`src/rtl/div_seq_if.sv`:
```
// ----------------------------------------------------------------------------
// div_seq_if
//   Handshake bundle between the EX stage and the DIV/DIVU sequencer.
//   master : EX stage side (drives request/operands, observes result/stall)
//   slave  : divider side
//   Signals:
//     start_i      divide request, held until ready_o is seen
//     signed_i     1 = DIV (two's complement), 0 = DIVU
//     opdata1_i    dividend
//     opdata2_i    divisor
//     annul_i      cancel the current operation
//     result_o     {HI=remainder, LO=quotient}, valid while ready_o=1
//     ready_o      result valid
//     stall_req_o  pipeline hold request
//     div_zero_o   result came from a zero divisor, valid with ready_o
// ----------------------------------------------------------------------------
interface div_seq_if #(
  parameter int WIDTH = 32
);
  logic               start_i;
  logic               signed_i;
  logic [WIDTH-1:0]   opdata1_i;
  logic [WIDTH-1:0]   opdata2_i;
  logic               annul_i;
  logic [2*WIDTH-1:0] result_o;
  logic               ready_o;
  logic               stall_req_o;
  logic               div_zero_o;

  modport master (
    output start_i, signed_i, opdata1_i, opdata2_i, annul_i,
    input  result_o, ready_o, stall_req_o, div_zero_o
  );

  modport slave (
    input  start_i, signed_i, opdata1_i, opdata2_i, annul_i,
    output result_o, ready_o, stall_req_o, div_zero_o
  );
endinterface

```
`src/rtl/div_seq.sv`:
```
// ----------------------------------------------------------------------------
// div_seq
//   Multi-cycle DIV/DIVU sequencer: radix-2 restoring divider producing one
//   quotient bit per clock. Owns the {HI,LO} result handed to the HI/LO write
//   path and holds the pipeline through stall_req_o until the result is ready.
//   Ports:
//     clk   rising-edge clock
//     rst   asynchronous, active-low reset
//     bus   div_seq_if.slave (request, operands, annul, result, ready, stall,
//           divide-by-zero flag)
//
//   state  | meaning
//   FREE   | idle, waiting for an un-annulled start
//   BYZERO | divisor was zero; result forced to 0 on the next edge
//   ON     | iterating, one quotient bit per edge; final edge applies sign fix
//   END    | result valid, held until start_i is sampled low
// ----------------------------------------------------------------------------
module div_seq #(
  parameter int WIDTH = 32,
  parameter int CNT_W = 6
) (
  input  logic        clk,
  input  logic        rst,
  div_seq_if.slave    bus
);

  typedef enum logic [1:0] {
    FREE   = 2'b00,
    BYZERO = 2'b01,
    ON     = 2'b10,
    END    = 2'b11
  } state_t;

  state_t             r_state;
  state_t             w_next_state;

  logic [CNT_W-1:0]   r_cnt;
  logic [WIDTH-1:0]   r_dividend;
  logic [WIDTH-1:0]   r_divisor;
  logic [WIDTH-1:0]   r_rem;
  logic [WIDTH-1:0]   r_quo;
  logic               r_neg_q;
  logic               r_neg_r;
  logic [2*WIDTH-1:0] r_result;
  logic               r_div_zero;

  logic               w_accept;
  logic               w_last_step;
  logic               w_neg_op1;
  logic               w_neg_op2;
  logic [WIDTH-1:0]   w_abs_op1;
  logic [WIDTH-1:0]   w_abs_op2;
  logic [WIDTH:0]     w_shifted;
  logic [WIDTH:0]     w_trial;
  logic [WIDTH-1:0]   w_quo_fix;
  logic [WIDTH-1:0]   w_rem_fix;

  assign w_accept    = (r_state == FREE) && bus.start_i && !bus.annul_i;
  assign w_last_step = (r_cnt == CNT_W'(WIDTH));

  // Magnitudes are captured once; the most negative value maps onto itself,
  // which is the correct unsigned magnitude for the iteration.
  assign w_neg_op1 = bus.signed_i && bus.opdata1_i[WIDTH-1];
  assign w_neg_op2 = bus.signed_i && bus.opdata2_i[WIDTH-1];
  assign w_abs_op1 = w_neg_op1 ? (~bus.opdata1_i + 1'b1) : bus.opdata1_i;
  assign w_abs_op2 = w_neg_op2 ? (~bus.opdata2_i + 1'b1) : bus.opdata2_i;

  // One restoring step: shift the next dividend bit into the partial
  // remainder and try subtracting the divisor with one extra bit of headroom.
  assign w_shifted = {r_rem, r_dividend[WIDTH-1]};
  assign w_trial   = w_shifted - {1'b0, r_divisor};

  assign w_quo_fix = r_neg_q ? (~r_quo + 1'b1) : r_quo;
  assign w_rem_fix = r_neg_r ? (~r_rem + 1'b1) : r_rem;

  always_ff @(posedge clk or negedge rst) begin
    if (!rst) begin
      r_state <= FREE;
    end else begin
      r_state <= w_next_state;
    end
  end

  always_comb begin
    w_next_state = r_state;
    case (r_state)
      FREE: begin
        if (w_accept) begin
          w_next_state = (bus.opdata2_i == '0) ? BYZERO : ON;
        end
      end
      BYZERO: begin
        w_next_state = bus.annul_i ? FREE : END;
      end
      ON: begin
        if (bus.annul_i) begin
          w_next_state = FREE;
        end else if (w_last_step) begin
          w_next_state = END;
        end
      end
      END: begin
        if (bus.annul_i || !bus.start_i) begin
          w_next_state = FREE;
        end
      end
      default: w_next_state = FREE;
    endcase
  end

  always_ff @(posedge clk or negedge rst) begin
    if (!rst) begin
      r_cnt      <= '0;
      r_dividend <= '0;
      r_divisor  <= '0;
      r_rem      <= '0;
      r_quo      <= '0;
      r_neg_q    <= 1'b0;
      r_neg_r    <= 1'b0;
      r_result   <= '0;
      r_div_zero <= 1'b0;
    end else begin
      case (r_state)
        FREE: begin
          r_result   <= '0;
          r_div_zero <= 1'b0;
          if (w_accept) begin
            r_dividend <= w_abs_op1;
            r_divisor  <= w_abs_op2;
            r_neg_q    <= w_neg_op1 ^ w_neg_op2;
            r_neg_r    <= w_neg_op1;
            r_cnt      <= '0;
            r_rem      <= '0;
            r_quo      <= '0;
          end
        end
        BYZERO: begin
          r_cnt    <= '0;
          r_result <= '0;
          // The flag is only raised when the zero-divisor result is presented.
          r_div_zero <= !bus.annul_i;
        end
        ON: begin
          if (bus.annul_i) begin
            r_cnt    <= '0;
            r_rem    <= '0;
            r_quo    <= '0;
            r_result <= '0;
          end else if (w_last_step) begin
            r_cnt    <= '0;
            r_result <= {w_rem_fix, w_quo_fix};
          end else begin
            r_cnt      <= r_cnt + CNT_W'(1);
            r_dividend <= {r_dividend[WIDTH-2:0], 1'b0};
            if (!w_trial[WIDTH]) begin
              r_rem <= w_trial[WIDTH-1:0];
              r_quo <= {r_quo[WIDTH-2:0], 1'b1};
            end else begin
              r_rem <= w_shifted[WIDTH-1:0];
              r_quo <= {r_quo[WIDTH-2:0], 1'b0};
            end
          end
        end
        END: begin
          if (bus.annul_i || !bus.start_i) begin
            r_cnt      <= '0;
            r_result   <= '0;
            r_div_zero <= 1'b0;
          end
        end
        default: begin
          r_cnt      <= '0;
          r_result   <= '0;
          r_div_zero <= 1'b0;
        end
      endcase
    end
  end

  assign bus.result_o    = r_result;
  assign bus.ready_o     = (r_state == END);
  assign bus.div_zero_o  = r_div_zero;
  assign bus.stall_req_o = bus.start_i && !bus.annul_i && (r_state != END);

endmodule

```
`src/flat_wrapper.sv`:
```
// flat-port wrapper written by rule: the top's interface ports become plain ports
module div_seq_flat 
#(
  parameter int WIDTH = 32,
  parameter int CNT_W = 6
)
  (clk, rst, bus_start_i, bus_signed_i, bus_opdata1_i, bus_opdata2_i, bus_annul_i, bus_result_o, bus_ready_o, bus_stall_req_o, bus_div_zero_o);
  div_seq_if #(.WIDTH(WIDTH)) bus_i ();
  input  logic clk;
  input  logic rst;
  input wire logic [$bits(bus_i.start_i)-1:0] bus_start_i;
  input wire logic [$bits(bus_i.signed_i)-1:0] bus_signed_i;
  input wire logic [$bits(bus_i.opdata1_i)-1:0] bus_opdata1_i;
  input wire logic [$bits(bus_i.opdata2_i)-1:0] bus_opdata2_i;
  input wire logic [$bits(bus_i.annul_i)-1:0] bus_annul_i;
  output wire logic [$bits(bus_i.result_o)-1:0] bus_result_o;
  output wire logic [$bits(bus_i.ready_o)-1:0] bus_ready_o;
  output wire logic [$bits(bus_i.stall_req_o)-1:0] bus_stall_req_o;
  output wire logic [$bits(bus_i.div_zero_o)-1:0] bus_div_zero_o;
  assign bus_i.start_i = bus_start_i;
  assign bus_i.signed_i = bus_signed_i;
  assign bus_i.opdata1_i = bus_opdata1_i;
  assign bus_i.opdata2_i = bus_opdata2_i;
  assign bus_i.annul_i = bus_annul_i;
  assign bus_result_o = bus_i.result_o;
  assign bus_ready_o = bus_i.ready_o;
  assign bus_stall_req_o = bus_i.stall_req_o;
  assign bus_div_zero_o = bus_i.div_zero_o;
  div_seq #(.WIDTH(WIDTH), .CNT_W(CNT_W)) u_core (.clk(clk), .rst(rst), .bus(bus_i));
endmodule
```
`config.mk`:
```
export PLATFORM = asap7
export DESIGN_NAME = div_seq_flat
export DESIGN_NICKNAME = d
export VERILOG_FILES = /design/src/rtl/div_seq_if.sv /design/src/rtl/div_seq.sv /design/src/flat_wrapper.sv
export SDC_FILE = /design/constraint.sdc
export NUM_CORES = 1
export LEC_CHECK = 0
export BUFFER_PORTS_ARGS = -buffer_cell BUFx2_ASAP7_75t_R
export CAP_MARGIN = 20
export CELL_PAD_IN_SITES_DETAIL_PLACEMENT = 0
export CELL_PAD_IN_SITES_GLOBAL_PLACEMENT = 1
export CORE_MARGIN = 1
export CORE_UTILIZATION = 35
export CORNER = BC
export DETAILED_ROUTE_END_ITERATION = 10
export GPL_ROUTABILITY_DRIVEN = 0
export PLACE_DENSITY_LB_ADDON = 0.1
export RECOVER_POWER = 100
export SLEW_MARGIN = 20
export SYNTH_ARGS = -nofsm -noshare
export SYNTH_HDL_FRONTEND = slang
export SYNTH_SLANG_ARGS = --single-unit
```
`constraint.sdc`:
```
# times in ps, capacitances in fF
create_clock -name clk -period 460 [get_ports clk]
set_input_delay 92 -clock clk [delete_from_list [all_inputs] [get_ports clk]]
set_output_delay 92 -clock clk [all_outputs]
set_load 5 [all_outputs]
```
==> results of run 1 <==
[layout make-up]
| type | instances | area, um^2 | area share [%] |
|---|---|---|---|
| clock buffers | 17 | 4.62 | 2.01 |
| clock inverters | 4 | 0.612 | 0.266 |
| inverters | 151 | 6.60 | 2.87 |
| multi-input cells | 1003 | 115 | 50.2 |
| flip-flops and latches | 203 | 77.0 | 33.5 |
| well taps | 178 | 5.19 | 2.26 |
| tie cells | 203 | 8.88 | 3.86 |
| repair buffers | 154 | 11.7 | 5.10 |
[state kept, by name, summed over array words and instances, names as in the netlist]
register,cells
u_core.bus.div_zero_o,1
u_core.bus.result_o,64
u_core.r_dividend,32
u_core.r_rem,32
u_core.r_neg_r,1
u_core.r_divisor,32
u_core.r_state,2
u_core.r_cnt,6
u_core.r_quo,32
u_core.r_neg_q,1
[worst max-delay path: stages (launching register included)]
cell	delay (ps)
DFFASRHQNx1_ASAP7_75t_R	76
INVx1_ASAP7_75t_R	43
AND3x1_ASAP7_75t_R	27
BUFx2_ASAP7_75t_R	41
NAND2x1_ASAP7_75t_R	49
BUFx3_ASAP7_75t_R	68
AO21x1_ASAP7_75t_R	40
OAI21x1_ASAP7_75t_R	7
[report_power, final]
| group | total [mW] | internal (mW) | switching (mW) |
|---|---|---|---|
| Sequential | 0.581 | 0.505 | 0.0765 |
| Clock | 0.542 | 0.286 | 0.256 |
| Combinational | 0.430 | 0.224 | 0.206 |
[cell usage after synthesis (8+ instances only)]
library cell / instances
DFFASRHQNx1_ASAP7_75t_R: 203
XNOR2x2_ASAP7_75t_R: 156
INVx1_ASAP7_75t_R: 151
AO21x1_ASAP7_75t_R: 122
BUFx2_ASAP7_75t_R: 102
OAI22x1_ASAP7_75t_R: 94
OA21x2_ASAP7_75t_R: 89
AND2x2_ASAP7_75t_R: 81
NAND2x1_ASAP7_75t_R: 61
OR3x1_ASAP7_75t_R: 54
AND3x1_ASAP7_75t_R: 53
OA211x2_ASAP7_75t_R: 39
AO32x1_ASAP7_75t_R: 32
OR2x2_ASAP7_75t_R: 31
XOR2x2_ASAP7_75t_R: 30
OAI21x1_ASAP7_75t_R: 26
NOR2x1_ASAP7_75t_R: 24
MAJx2_ASAP7_75t_R: 23
AND4x1_ASAP7_75t_R: 21
AOI21x1_ASAP7_75t_R: 20
AO221x1_ASAP7_75t_R: 10
OR4x1_ASAP7_75t_R: 8
[metrics by stage]
stage          instances  hold slack (ps)  utilization [%]  instance area [um^2]  setup WS (ps)
4_1_cts             1912             20.3             39.5                   230           62.1
3_5_place_dp        1891             37.9             38.6                   225           35.1
2_1_floorplan       1662             36.2                -                   215           69.4
6_report            1913             24.0             39.5                   230           44.3
3_3_place_gp        1891             37.5             38.6                   225           36.0
5_1_grt             1913             20.2             39.5                   230           31.7
[cell families after synthesis]
family,Yosys count
other cells,1
xor+xnor,186
simple gates,346
compound gates,447
flops,203
buf+inv,253
fa+ha+maj,24
[layer usage]
| layer | up-vias | GRT usage (%) | part of all wire [%] | wire, um |
|---|---|---|---|---|
| M1 | 5366 | - | - | - |
| M2 | 8193 | 20.1 | 45 | 2070 |
| M3 | 543 | 15.2 | 47 | 2140 |
| M4 | 83 | 1.89 | 6.5 | 298 |
| M5 | 0 | 1.14 | 1.7 | 78 |
| M6 | 0 | 0 | 0 | 0 |
| M7 | - | 0 | 0 | 0 |
[worst min path at each step]
stage          slack (ps)               endpoint  depth (start not counted)
6_report               24   u_core.r_divisor[11]                          1
5_1_grt                20   u_core.r_divisor[11]                          1
4_1_cts                20   u_core.r_divisor[12]                          1
3_5_place_dp           38  u_core.r_dividend[24]                          1
3_3_place_gp           37  u_core.r_dividend[24]                          1
2_1_floorplan          36  u_core.r_dividend[24]                          1
==> summary by stage, run 1 <==
Yosys
In this run the cell area of the synthesized design comes to 206 um^2. Yosys attributes the largest share of cell area to DFFASRHQNx1_ASAP7_75t_R, XNOR2x2_ASAP7_75t_R, OAI22x1_ASAP7_75t_R, AO21x1_ASAP7_75t_R, OA21x2_ASAP7_75t_R. The dominant combinational cell family by area after synthesis is compound AO/OA/AOI/OAI gates. The commonest register cell after synthesis is DFFASRHQNx1_ASAP7_75t_R.

Summed over its instances, the top area cell type makes up 37.3% of the synthesized netlist area. The adder-cell share of the synthesized area is 1.56%. The register bit total from synthesis is 203. After technology mapping, the gate count stands at 1460. For this run, the register share of the synthesized area comes to 37.3%. Summed over all instances, the cell type with the most area after synthesis is DFFASRHQNx1_ASAP7_75t_R. The synthesized-area fraction occupied by ao, oa, aoi and oai cells is 24.7%. Of the total synthesized cell area, the portion taken by AND, OR, NAND and NOR gates is 15.1%. In this run, distinct cell masters in the synthesized netlist total 36. The post-synthesis average cell area is 0.141 um^2. The total of warnings raised by yosys is 1. The post-synthesis async set-or-reset flop share is 100%.

The xor-xnor portion of the synthesized cell area is 14.5%.

Floorplanning
The width of the chip is 26.3 um. The initial standard-cell utilization of the core is 35.4%. The cell row count is 89.

The die is 26.3 um tall. The total area inside the core boundary comes to 583 um^2. 136 I/O pins were placed. The die covers 691 um^2.

Global route
After global routing the overflow that remains totals 0. The via count of the first global-routing pass is 12992. The first-pass GRT wire length is 7.11 mm.

The total routing usage reported by global routing is 7.83%. The largest net degree at the start of global routing is 116.

STA
The setup violation total in the final timing report is 0. Clock skew on the completed layout was measured at 6.13 ps. The final count of pins violating max slew came to 45. The post-route fraction of the period consumed by the critical path is 90.4%. For the final routed database, the setup TNS stands at 0 ps. For this run, the top clock speed supported by timing is 2410 MHz. The smallest clock period supported by the final layout is computed as 416 ps. Setup repair after global routing left no endpoint under its margin. The transition time at the pin with the least slew margin is 360 ps.

The tightest slew margin relative to the limit is -12.6%. The final count of hold timing violations is 0.

Job
The number of max-cap violations is 0.

Clock tree
The TritonCTS clock tree is done. At the later pin of the worst-skew pair, clock insertion delay measures 65 ps. The post-CTS setup-driven buffer insertion count is 0. Clock tree synthesis inserted a total of 14 buffers. The root buffer cell chosen for the clock tree is BUFx8_ASAP7_75t_R.

After clock tree synthesis, the repair step resized 0 gates. The buffer depth of the longest clock path is 3. The total of hold buffers inserted after clock tree synthesis is 0. Clock tree synthesis found a total of 203 sinks.

CTS built an H-tree with a depth of 1. The clock-pin slew of the registers on the worst-case setup and hold paths is 14 ps.

Worst setup path
The worst setup slack for register-to-register paths is 44 ps. The depth of the worst register-to-register path is 7. The kind of start point of the critical path is a register. Data on the critical path arrives at its endpoint at 462 ps.

The top fanout value on the critical path is 56. The most critical setup path has its startpoint at u_core.r_state[1]. The worst register-to-register path ends at u_core.bus.result_o[46]. The endpoint type of the worst setup path is a register. The timing endpoint of the critical path is u_core.bus.result_o[46].

The critical path data required time is 507 ps. By startpoint and endpoint, the worst setup path is classified as reg2reg. The launch point of the worst reg-to-reg path is u_core.r_state[1].

Cells and area
The number of nets in the finished design is 1800. Relative to the synthesized area, the layout overhead comes to 11.4%. In the layout the commonest cells are DFFASRHQNx1_ASAP7_75t_R, TIEHIx1_ASAP7_75t_R, XNOR2x2_ASAP7_75t_R. The fraction of layout instances using a drive strength above 1 is 36.4%. The repair_antennas step left the layout with diodes totalling 0. The number of fillers in the final layout is 2998.

Routing
The first detailed-routing pass ran for 4 iterations. The violation count after the first detailed-route iteration is 347. The final antenna-violating net count is 0. The ratio of routed vias to standard cells is 7.42. For this run, design rule violations remaining after detail routing come to 0.

Detailed routing inserted a total of 14185 vias. Summed over all layers, the routed wires come to 4.58 mm. Dividing the detail-routed wire length by the instance count gives 2.40 um.

Run status
The final reports fail on max-slew violations. The run finished, with violations left.

Placement
Buffers placed on the I/O ports in this run total 135. The wire-length estimate of the detail-placed layout is 3.30 mm.

Pwr
In this run the static leakage power is 129 nW. The maximum vdd ir drop is 0.00270 V. The ratio of total power to cell area is 6760 nW/um^2.

Power comes to 1.55 mW.

Min path
The worst min-delay path class is in2async.
(Power assumes the default switching activity.)
==> run 2: changes to the inputs <==
- ABC_AREA: not set -> 1
- TNS_END_PERCENT: not set -> 5
==> run 2 against run 1 <==
  * The flow now finishes without violations
  * Routed wire length is 20% higher
  * Sequential share of layout area down 3.1 points
  * Synthesized cell count grew 22%
  * Core utilization up 0.24 points
  * Setup slack improved by 37 ps
  * Flip-flop and latch count stayed put
  * Fmax is 9.8% higher
  * Sequential power rose by 34%
  * Clock skew grew 0.45 ps
  * Die area rose by 9.0%
  * Critical path type unchanged
  * Largest power group is now combinational logic
==> summary by stage, run 2 <==
Clock tree
The total of hold buffers inserted after clock tree synthesis is 0. The number of sinks driven by the clock tree is 203. Clock tree synthesis inserted a total of 14 buffers.

Clock latency on the worst-skew pair, taken at its later pin, is 65 ps. The H-tree depth is 1. The cell chosen for the clock root is BUFx8_ASAP7_75t_R. The TritonCTS clock tree is done. After clock tree synthesis, the clock-pin slew on the worst setup and hold paths is 13 ps. In this run, post-CTS repair resized a total of 0 instances. The post-CTS setup-driven buffer insertion count is 0. Counting along the longest clock path gives a buffer depth of 3.

Worst setup path
The worst setup path is launched from a register. The critical path data required time is 506 ps. The type of the setup path with the least slack is reg2reg.

STA classifies the critical path endpoint as a register. The setup check on the worst reg-to-reg path leaves a slack of 81 ps. Counting cells, the worst reg-to-reg path comes to 13. Data on the critical path arrives at its endpoint at 425 ps. Along the worst path, the maximum fanout reaches 21.

Yosys
The most repeated cell in the gate-level netlist after synthesis is INVx1_ASAP7_75t_R. In the post-synthesis netlist, the biggest area contributors are DFFASRHQNx1_ASAP7_75t_R, OAI21x1_ASAP7_75t_R, AO21x1_ASAP7_75t_R, NOR2x1_ASAP7_75t_R, NAND2x1_ASAP7_75t_R. The netlist uses 41 different library cells. The proportion of netlist area held by the largest area contributor is 34.0%. After synthesis, the share of flip-flops with an asynchronous set or reset is 100%.

The dominant combinational cell family by area after synthesis is compound AO/OA/AOI/OAI gates. The post-synthesis average cell area is 0.128 um^2. The synthesized-area fraction occupied by ao, oa, aoi and oai cells is 26.6%. The share of the yosys chip area belonging to registers is 34.0%.

In this run, synthesis produced a sequential element count of 203. The synthesized netlist occupies a cell area of 227 um^2. The library cell with the largest summed area after synthesis is DFFASRHQNx1_ASAP7_75t_R.

The commonest register cell after synthesis is DFFASRHQNx1_ASAP7_75t_R. The synthesized netlist devotes 7.68% of its cell area to XOR and XNOR gates. The synthesized instance count is 1775. The adder-cell share of the synthesized area is 0.438%.

Of the total synthesized cell area, the portion taken by AND, OR, NAND and NOR gates is 23.4%. Ranked by instance count, the synthesized netlist is headed by INVx1_ASAP7_75t_R, DFFASRHQNx1_ASAP7_75t_R, AO21x1_ASAP7_75t_R, NOR2x1_ASAP7_75t_R, OAI21x1_ASAP7_75t_R. For this run, the number of Yosys warnings is 1.

Pwr
For this design the ratio of total power to cell area is 11000 nW/um^2. The total net switching power is 1.24 mW. The combinational share of power is 51.1%. The analysis attributes to cell leakage a power of 138 nW. The clock network accounts for 20.9% of the total power. The sequential cell fraction of total power is 28.0%. The internal portion of the total power is 1.55 mW.

The share of total power consumed by net switching is 44.6%. The worst-case IR drop observed on VDD is 0.00395 V. The overall power is 2.79 mW.

STA
After layout, the worst setup slack is 81.3 ps. Setup repair after global routing left no endpoint under its margin. The setup violation total in the final timing report is 0. The achievable clock frequency is 2640 MHz.

The worst clock skew on the final layout is 6.58 ps. The final total negative setup slack is 0 ps. The time the worst path needs with I/O delays and setup is 379 ps. The final count of pins violating max slew is 0.

For the pin with the worst max-slew slack, the measured transition is 283 ps. The post-route fraction of the period consumed by the critical path is 82.3%. The final count of hold timing violations was 0. The tightest slew margin relative to the limit is 11.4%.

Floorplanning
The cell row count is 93. The die is 27.4 um wide. The total I/O pin count is 136.

The floorplan core area is 637 um^2. Once the floorplan was initialized, standard cells occupied 35.6% of the core. The die covers 753 um^2. The y dimension of the die is 27.4 um.

Cells and area
After the flow finishes, the layout carries non-filler instances totaling 2314. The area growth from synthesis to final layout is 11.7%. The number of antenna diodes is 0. The fraction of layout instances using a drive strength above 1 is 22.4%. The commonest non-fill, non-tap cell in the layout is INVx1_ASAP7_75t_R. After the last flow step, the layout net total stands at 2143. After routing the design area is 253 um^2. The register with the most flip-flops in the layout has 64 of them. In the layout the commonest cells are INVx1_ASAP7_75t_R, DFFASRHQNx1_ASAP7_75t_R, TIEHIx1_ASAP7_75t_R.

Placement
The count of buffers added on input and output ports is 135. Once placement completed, the tool counted placed cells totaling 2290. The placed standard-cell area is 248 um^2. OpenSTA, run right after detailed placement, puts the worst setup slack at 103 ps. The half-perimeter wire length after detailed placement is 4.28 mm.

Global route
The first-pass GRT wire length is 8.41 mm. For this run the aggregate overflow at the end of global routing stands at 0. The via count of the first global-routing pass is 14820. The total routing usage reported by global routing is 8.68%.

Entering global routing, the biggest net connects 71 pins.

Routing
Dividing the detail-routed wire length by the instance count gives 2.37 um. Dividing the detail-routed via count by the number of cells gives 6.95. After detailed routing, the total wire length is 5.49 mm.

In the routed design, unresolved DRC markers number 0. The total iterations of the first detailed-routing run is 4. The routed layout has 16079 vias.

The detail route stage leaves a number of antenna-violating nets equal to 0. The violation count after the first detailed-route iteration is 234.

Min path
The worst min-delay path class is reg2reg. The number of instances on the worst hold path is 1.

Job
Max-cap violations in this run came to 0.

Run status
The flow ran to the end, and the final reports show no timing, DRC or antenna violations.
-- run 2: changes by cell type in the layout (fill, tap and decap cells not counted), moves of 29 or more --
cell / delta
AND2x2_ASAP7_75t_R: +29
AO21x1_ASAP7_75t_R: +74
AO22x1_ASAP7_75t_R: +42
AOI21x1_ASAP7_75t_R: +29
INVx1_ASAP7_75t_R: +113
NAND2x1_ASAP7_75t_R: +77
NOR2x1_ASAP7_75t_R: +161
OA211x2_ASAP7_75t_R: -37
OA21x2_ASAP7_75t_R: -46
OAI21x1_ASAP7_75t_R: +133
OAI22x1_ASAP7_75t_R: -58
OR3x1_ASAP7_75t_R: -51
XNOR2x2_ASAP7_75t_R: -125
XOR2x2_ASAP7_75t_R: +42
-- run 2: cell type report --
class	count	area, um^2
clock inverters	3	0.481
multi-input cells	1228	131
repair buffers	150	11.1
flip-flops and latches	203	77.0
tie cells	203	8.88
inverters	273	12.1
fillers	3402	384
well taps	233	6.79
clock buffers	21	5.34
-- run 2: per-stage QoR --
step / hold slack, ps / util, %
global placement: 37.9 / 38.9
global route: 38.9 / 39.7
floorplan: 36.7 / -
CTS: 38.2 / 39.8
finish: 37.9 / 39.7
detailed placement: 38.0 / 38.9
-- run 2: worst paths after layout --
kind / start / to
worst min-delay path: u_core.r_dividend[24] / u_core.r_dividend[24]
min in group asynchronous: rst / u_core.bus.result_o[28]
worst max-delay path: u_core.r_rem[0] / u_core.r_rem[28]
worst max register to register: u_core.r_rem[0] / u_core.r_rem[28]
worst min register to register: u_core.r_dividend[24] / u_core.r_dividend[24]
max in group asynchronous: rst / u_core.r_rem[16]
-- run 2: power groups by stage --
stage               Combinational [mW]  Clock (mW)  Sequential, mW
floorplan                         1.28           0           0.759
global placement                  1.44           0           0.792
detailed placement                1.44           0           0.792
CTS                               1.44       0.595           0.781
global route                      1.50       0.615           0.790
finish                            1.43       0.584           0.781
-- run 2: per-layer routing --
metal	up-vias	routed length (um)	track usage, %
M3	618	2520	16.5
M2	9179	2560	23.1
M7	-	0	0
M6	0	0	0
M4	81	300	1.44
M5	2	113	1.44
M1	6199	-	-
-- run 2: logic make-up (layout without fill, tap and decap cells) --
kind of cell	count (synthesis)	count (layout)
simple gates	561	561
compound gates	552	552
buf+inv	343	447
flops	203	203
xor+xnor	108	108
fa+ha+maj	7	7
other cells	1	203
-- run 2: worst max-delay path, stage by stage, from the launching register on --
cell and delay [ps]:
DFFASRHQNx1_ASAP7_75t_R 57, INVx1_ASAP7_75t_R 30, FAx1_ASAP7_75t_R 31, NOR2x1_ASAP7_75t_R 16, OAI21x1_ASAP7_75t_R 19, OAI21x1_ASAP7_75t_R 16, NAND2x1_ASAP7_75t_R 16, AOI21x1_ASAP7_75t_R 16
INVx1_ASAP7_75t_R 26, NAND3x2_ASAP7_75t_R 14, NAND2x2_ASAP7_75t_R 40, BUFx2_ASAP7_75t_R 44, OAI21x1_ASAP7_75t_R 13, OAI21x1_ASAP7_75t_R 14
==> run 3: changes to the inputs <==
- clock period: 460 -> 372 ps (I/O delays scaled with it)
==> run 3 against run 2 <==
  * First-iteration DRC count fell by 12%
  * Register-to-register slack worse by 48 ps
  * Die area unchanged
  * Sequential power increased by 23%
  * Final area grew 0.93%
  * Non-clock buffer count up 22
  * Critical endpoint is now u_core.r_rem[14]
  * Critical path depth grew 2
  * Power grew 24%
  * Global-route usage barely moved
  * Sequential share of layout area down 0.28 points
  * Final cell count increased by 0.95%
  * Largest cell class unchanged
  * Clock power grew 25%
==> summary by stage, run 3 (synthesis results as in run 2) <==
Worst setup path
The timing endpoint of the critical path is u_core.r_rem[14]. The cell type group with the largest total delay on the critical path is simple AND/OR/NAND/NOR gates. The data arrival time of the critical path is 387 ps. The critical path goes through INVx1 > NOR2x1 > INVx1 > FAx1 > NOR2x1 > OAI21x1 > OAI21x1 > NAND2x1 > AOI21x1 > INVx1 > NAND3x2 > NAND2x2 > BUFx2 > NOR2x1 > OAI21x1. The critical path depth in cells is 15. The worst setup path is of the reg2reg kind. The worst setup path is captured at a register. The worst setup slack for register-to-register paths is 33 ps. The worst register-to-register path begins at u_core.r_dividend[31]. The top fanout value on the critical path is 12.

The critical path contains buffers and inverters numbering 4 combined. The depth of the worst register-to-register path is 15. The kind of start point of the critical path is a register.

The critical path data required time is 421 ps. The cell with the largest stage delay on the worst path is DFFASRHQNx1_ASAP7_75t_R. The worst flop-to-flop path endpoint is u_core.r_rem[14]. In this design, the stage delay of the slowest critical-path cell is 53 ps. The most critical setup path has its startpoint at u_core.r_dividend[31].

Routing
The final antenna-violating net count is 0. For this block, wires on M2 add up to 2.60 mm. In the routed design, unresolved DRC markers number 0. Summed over all layers, the routed wires come to 5.52 mm.

The ratio of routed vias to standard cells is 6.86. The total iterations of the first detailed-routing run is 4. Summed over all nets, wire length on M4 after detailed routing comes to 284 um. Summed over all nets, wire length on M3 after detailed routing comes to 2.53 mm.

The detailed router placed 16031 vias in this run. The violation count after the first detailed-route iteration is 206. After detailed routing, the average wire length per cell comes to 2.36 um.

STA
The final count of hold timing violations is 0. The time the worst path needs with I/O delays and setup is 339 ps. Setup repair after global routing left no endpoint under its margin. Headroom to the max-slew limit came out at 31.4%. Across the routed clock network, the largest skew measured is 8.14 ps. The final count of pins violating max slew was 0. The worst hold slack is 25.8 ps. Static timing analysis puts the maximum clock frequency at 2950 MHz. Dividing the final minimum period by the clock period gives 91.0%.

The transition time at the pin with the least slew margin is 220 ps. The final total negative setup slack is 0 ps. Setup violations remaining at the end of the flow were counted as 0.

Global route
The global route total overflow is 0. Entering global routing, the biggest net connects 65 pins. The global routing stage identified its most utilized layer as M2. Global routing used 8.71% of the available tracks across all layers. The first-pass GRT wire length is 8.45 mm. Global routing consumed, on the M3 layer, 16.6% of the routing resources. The via count of the first global-routing pass is 14775. The M4 usage in global routing is 1.52%. Global routing used 23.2% of the available M2 tracks.

Cells and area
The multi-input combinational cells in the finished layout cover a total of 131 um^2. The flip-flop count of the largest register, all copies and words added is 64. The library cell used most frequently in the layout, excluding fill and tap cells, is INVx1_ASAP7_75t_R. Summing all flip-flop and latch instances after layout gives 77.0 um^2.

Summing all non-filler instances in the final layout gives an area of 255 um^2. The number of fillers in the final layout is 3440. Cells with a size suffix above 1 make up 23.2% of the layout. In the layout the commonest cells are INVx1_ASAP7_75t_R, DFFASRHQNx1_ASAP7_75t_R, TIEHIx1_ASAP7_75t_R. The number of antenna diodes in the final layout is 0. The non-filler instance count after layout is 2336. The area growth from synthesis to layout is 12.7%. The final core utilization is 40.1%.

After the last flow step, the layout net total stands at 2165.

Placement
The placed standard-cell area is 250 um^2. The half-perimeter wire length after detailed placement is 4.33 mm. After detailed placement, the design holds a cell count of 2312.

The port buffer count is 135.

Floorplanning
In this run the standard cell core region covers 637 um^2. For this configuration, the core starts out at a cell density of 35.6%. The die covers 753 um^2. The floorplan step set the die width to 27.4 um. The die is 27.4 um tall. In this run the core area contains 93 standard-cell rows.

For this design the top-level I/O count stands at 136.

Pwr
For this design the static power due to leakage is 141 nW. The sequential cell fraction of total power is 27.8%. Cell internal power was estimated by the tool at 1.91 mW. The ratio of total power to cell area is 13600 nW/um^2. The maximum vdd ir drop is 0.00454 V. Net switching is 44.9% of the power. The share of total power dissipated in combinational logic is 51.2%.

The total net switching power is 1.56 mW. The clock share of power is 21.0%.

Min path
The worst min-delay path class is in2reg.

Clock tree
The number of sinks driven by the clock tree is 203. The tree is rooted in a BUFx8_ASAP7_75t_R. The post-CTS setup-driven buffer insertion count is 0. The buffer depth of the longest clock path is 3.

After clock tree synthesis, the repair step resized 0 gates. The clock-pin slew of the registers on the worst-case setup and hold paths is 16 ps. The number of hold buffers added after CTS was 0. The H-tree depth is 1. In this run, CTS created clock tree buffers numbering 14.

TritonCTS built the clock tree. The worst-skew pair later-pin latency is 67 ps.

Run status
The run finished with clean final reports.

Job
The tool flagged a number of max-cap violations equal to 0.
run 3: through the flow:
| stage | setup WS [ps] | power, mW |
|---|---|---|
| 4_1_cts | 44.3 | 3.50 |
| 6_report | 33.4 | 3.47 |
| 3_3_place_gp | 52.3 | 2.76 |
| 5_1_grt | 19.1 | 3.61 |
| 3_5_place_dp | 51.0 | 2.77 |
| 2_1_floorplan | 94.6 | 2.52 |
run 3: final cells by class:
class                   instances  share of cell area, %
flip-flops and latches        203                   30.1
clock buffers                  19                   1.98
tie cells                     203                   3.48
multi-input cells            1228                   51.4
well taps                     233                   2.66
inverters                     273                   4.73
repair buffers                172                   5.16
clock inverters                 5                  0.457
run 3: metal layers:
layer | up-vias | share of wire (%)
M6 | 0 | 0
M2 | 9188 | 47
M3 | 522 | 46
M7 | - | 0
M4 | 79 | 5.1
M5 | 0 | 1.8
M1 | 6242 | -
run 3: worst reg2reg max path: stages, from the launching register on:
cell,delay (ps)
DFFASRHQNx1_ASAP7_75t_R,53
INVx1_ASAP7_75t_R,12
NOR2x1_ASAP7_75t_R,11
INVx1_ASAP7_75t_R,10
FAx1_ASAP7_75t_R,24
NOR2x1_ASAP7_75t_R,16
OAI21x1_ASAP7_75t_R,20
OAI21x1_ASAP7_75t_R,17
NAND2x1_ASAP7_75t_R,16
AOI21x1_ASAP7_75t_R,15
INVx1_ASAP7_75t_R,22
NAND3x2_ASAP7_75t_R,13
NAND2x2_ASAP7_75t_R,31
BUFx2_ASAP7_75t_R,36
NOR2x1_ASAP7_75t_R,13
OAI21x1_ASAP7_75t_R,10
run 3: how the worst min path moves through the flow:
stage | from | endpoint | slack [ps] | cells after the start
after floorplan | u_core.r_dividend[26] | u_core.r_dividend[26] | 37 | 1
after global placement | u_core.r_dividend[20] | u_core.r_dividend[20] | 38 | 1
after detailed placement | u_core.r_dividend[16] | u_core.r_dividend[16] | 38 | 1
after CTS | rst | u_core.bus.result_o[24] | 16 | 1
after global routing | bus_opdata2_i[31] | u_core.r_divisor[31] | 22 | 3
final | bus_opdata2_i[31] | u_core.r_divisor[31] | 26 | 3
run 3: power groups by stage:
stage          Clock [mW]  Combinational (mW)  Sequential, mW
2_1_floorplan           0                1.59           0.939
3_3_place_gp            0                1.79           0.977
3_5_place_dp            0                1.79           0.978
4_1_cts             0.740                1.79           0.965
5_1_grt             0.766                1.87           0.975
6_report            0.728                1.78           0.964
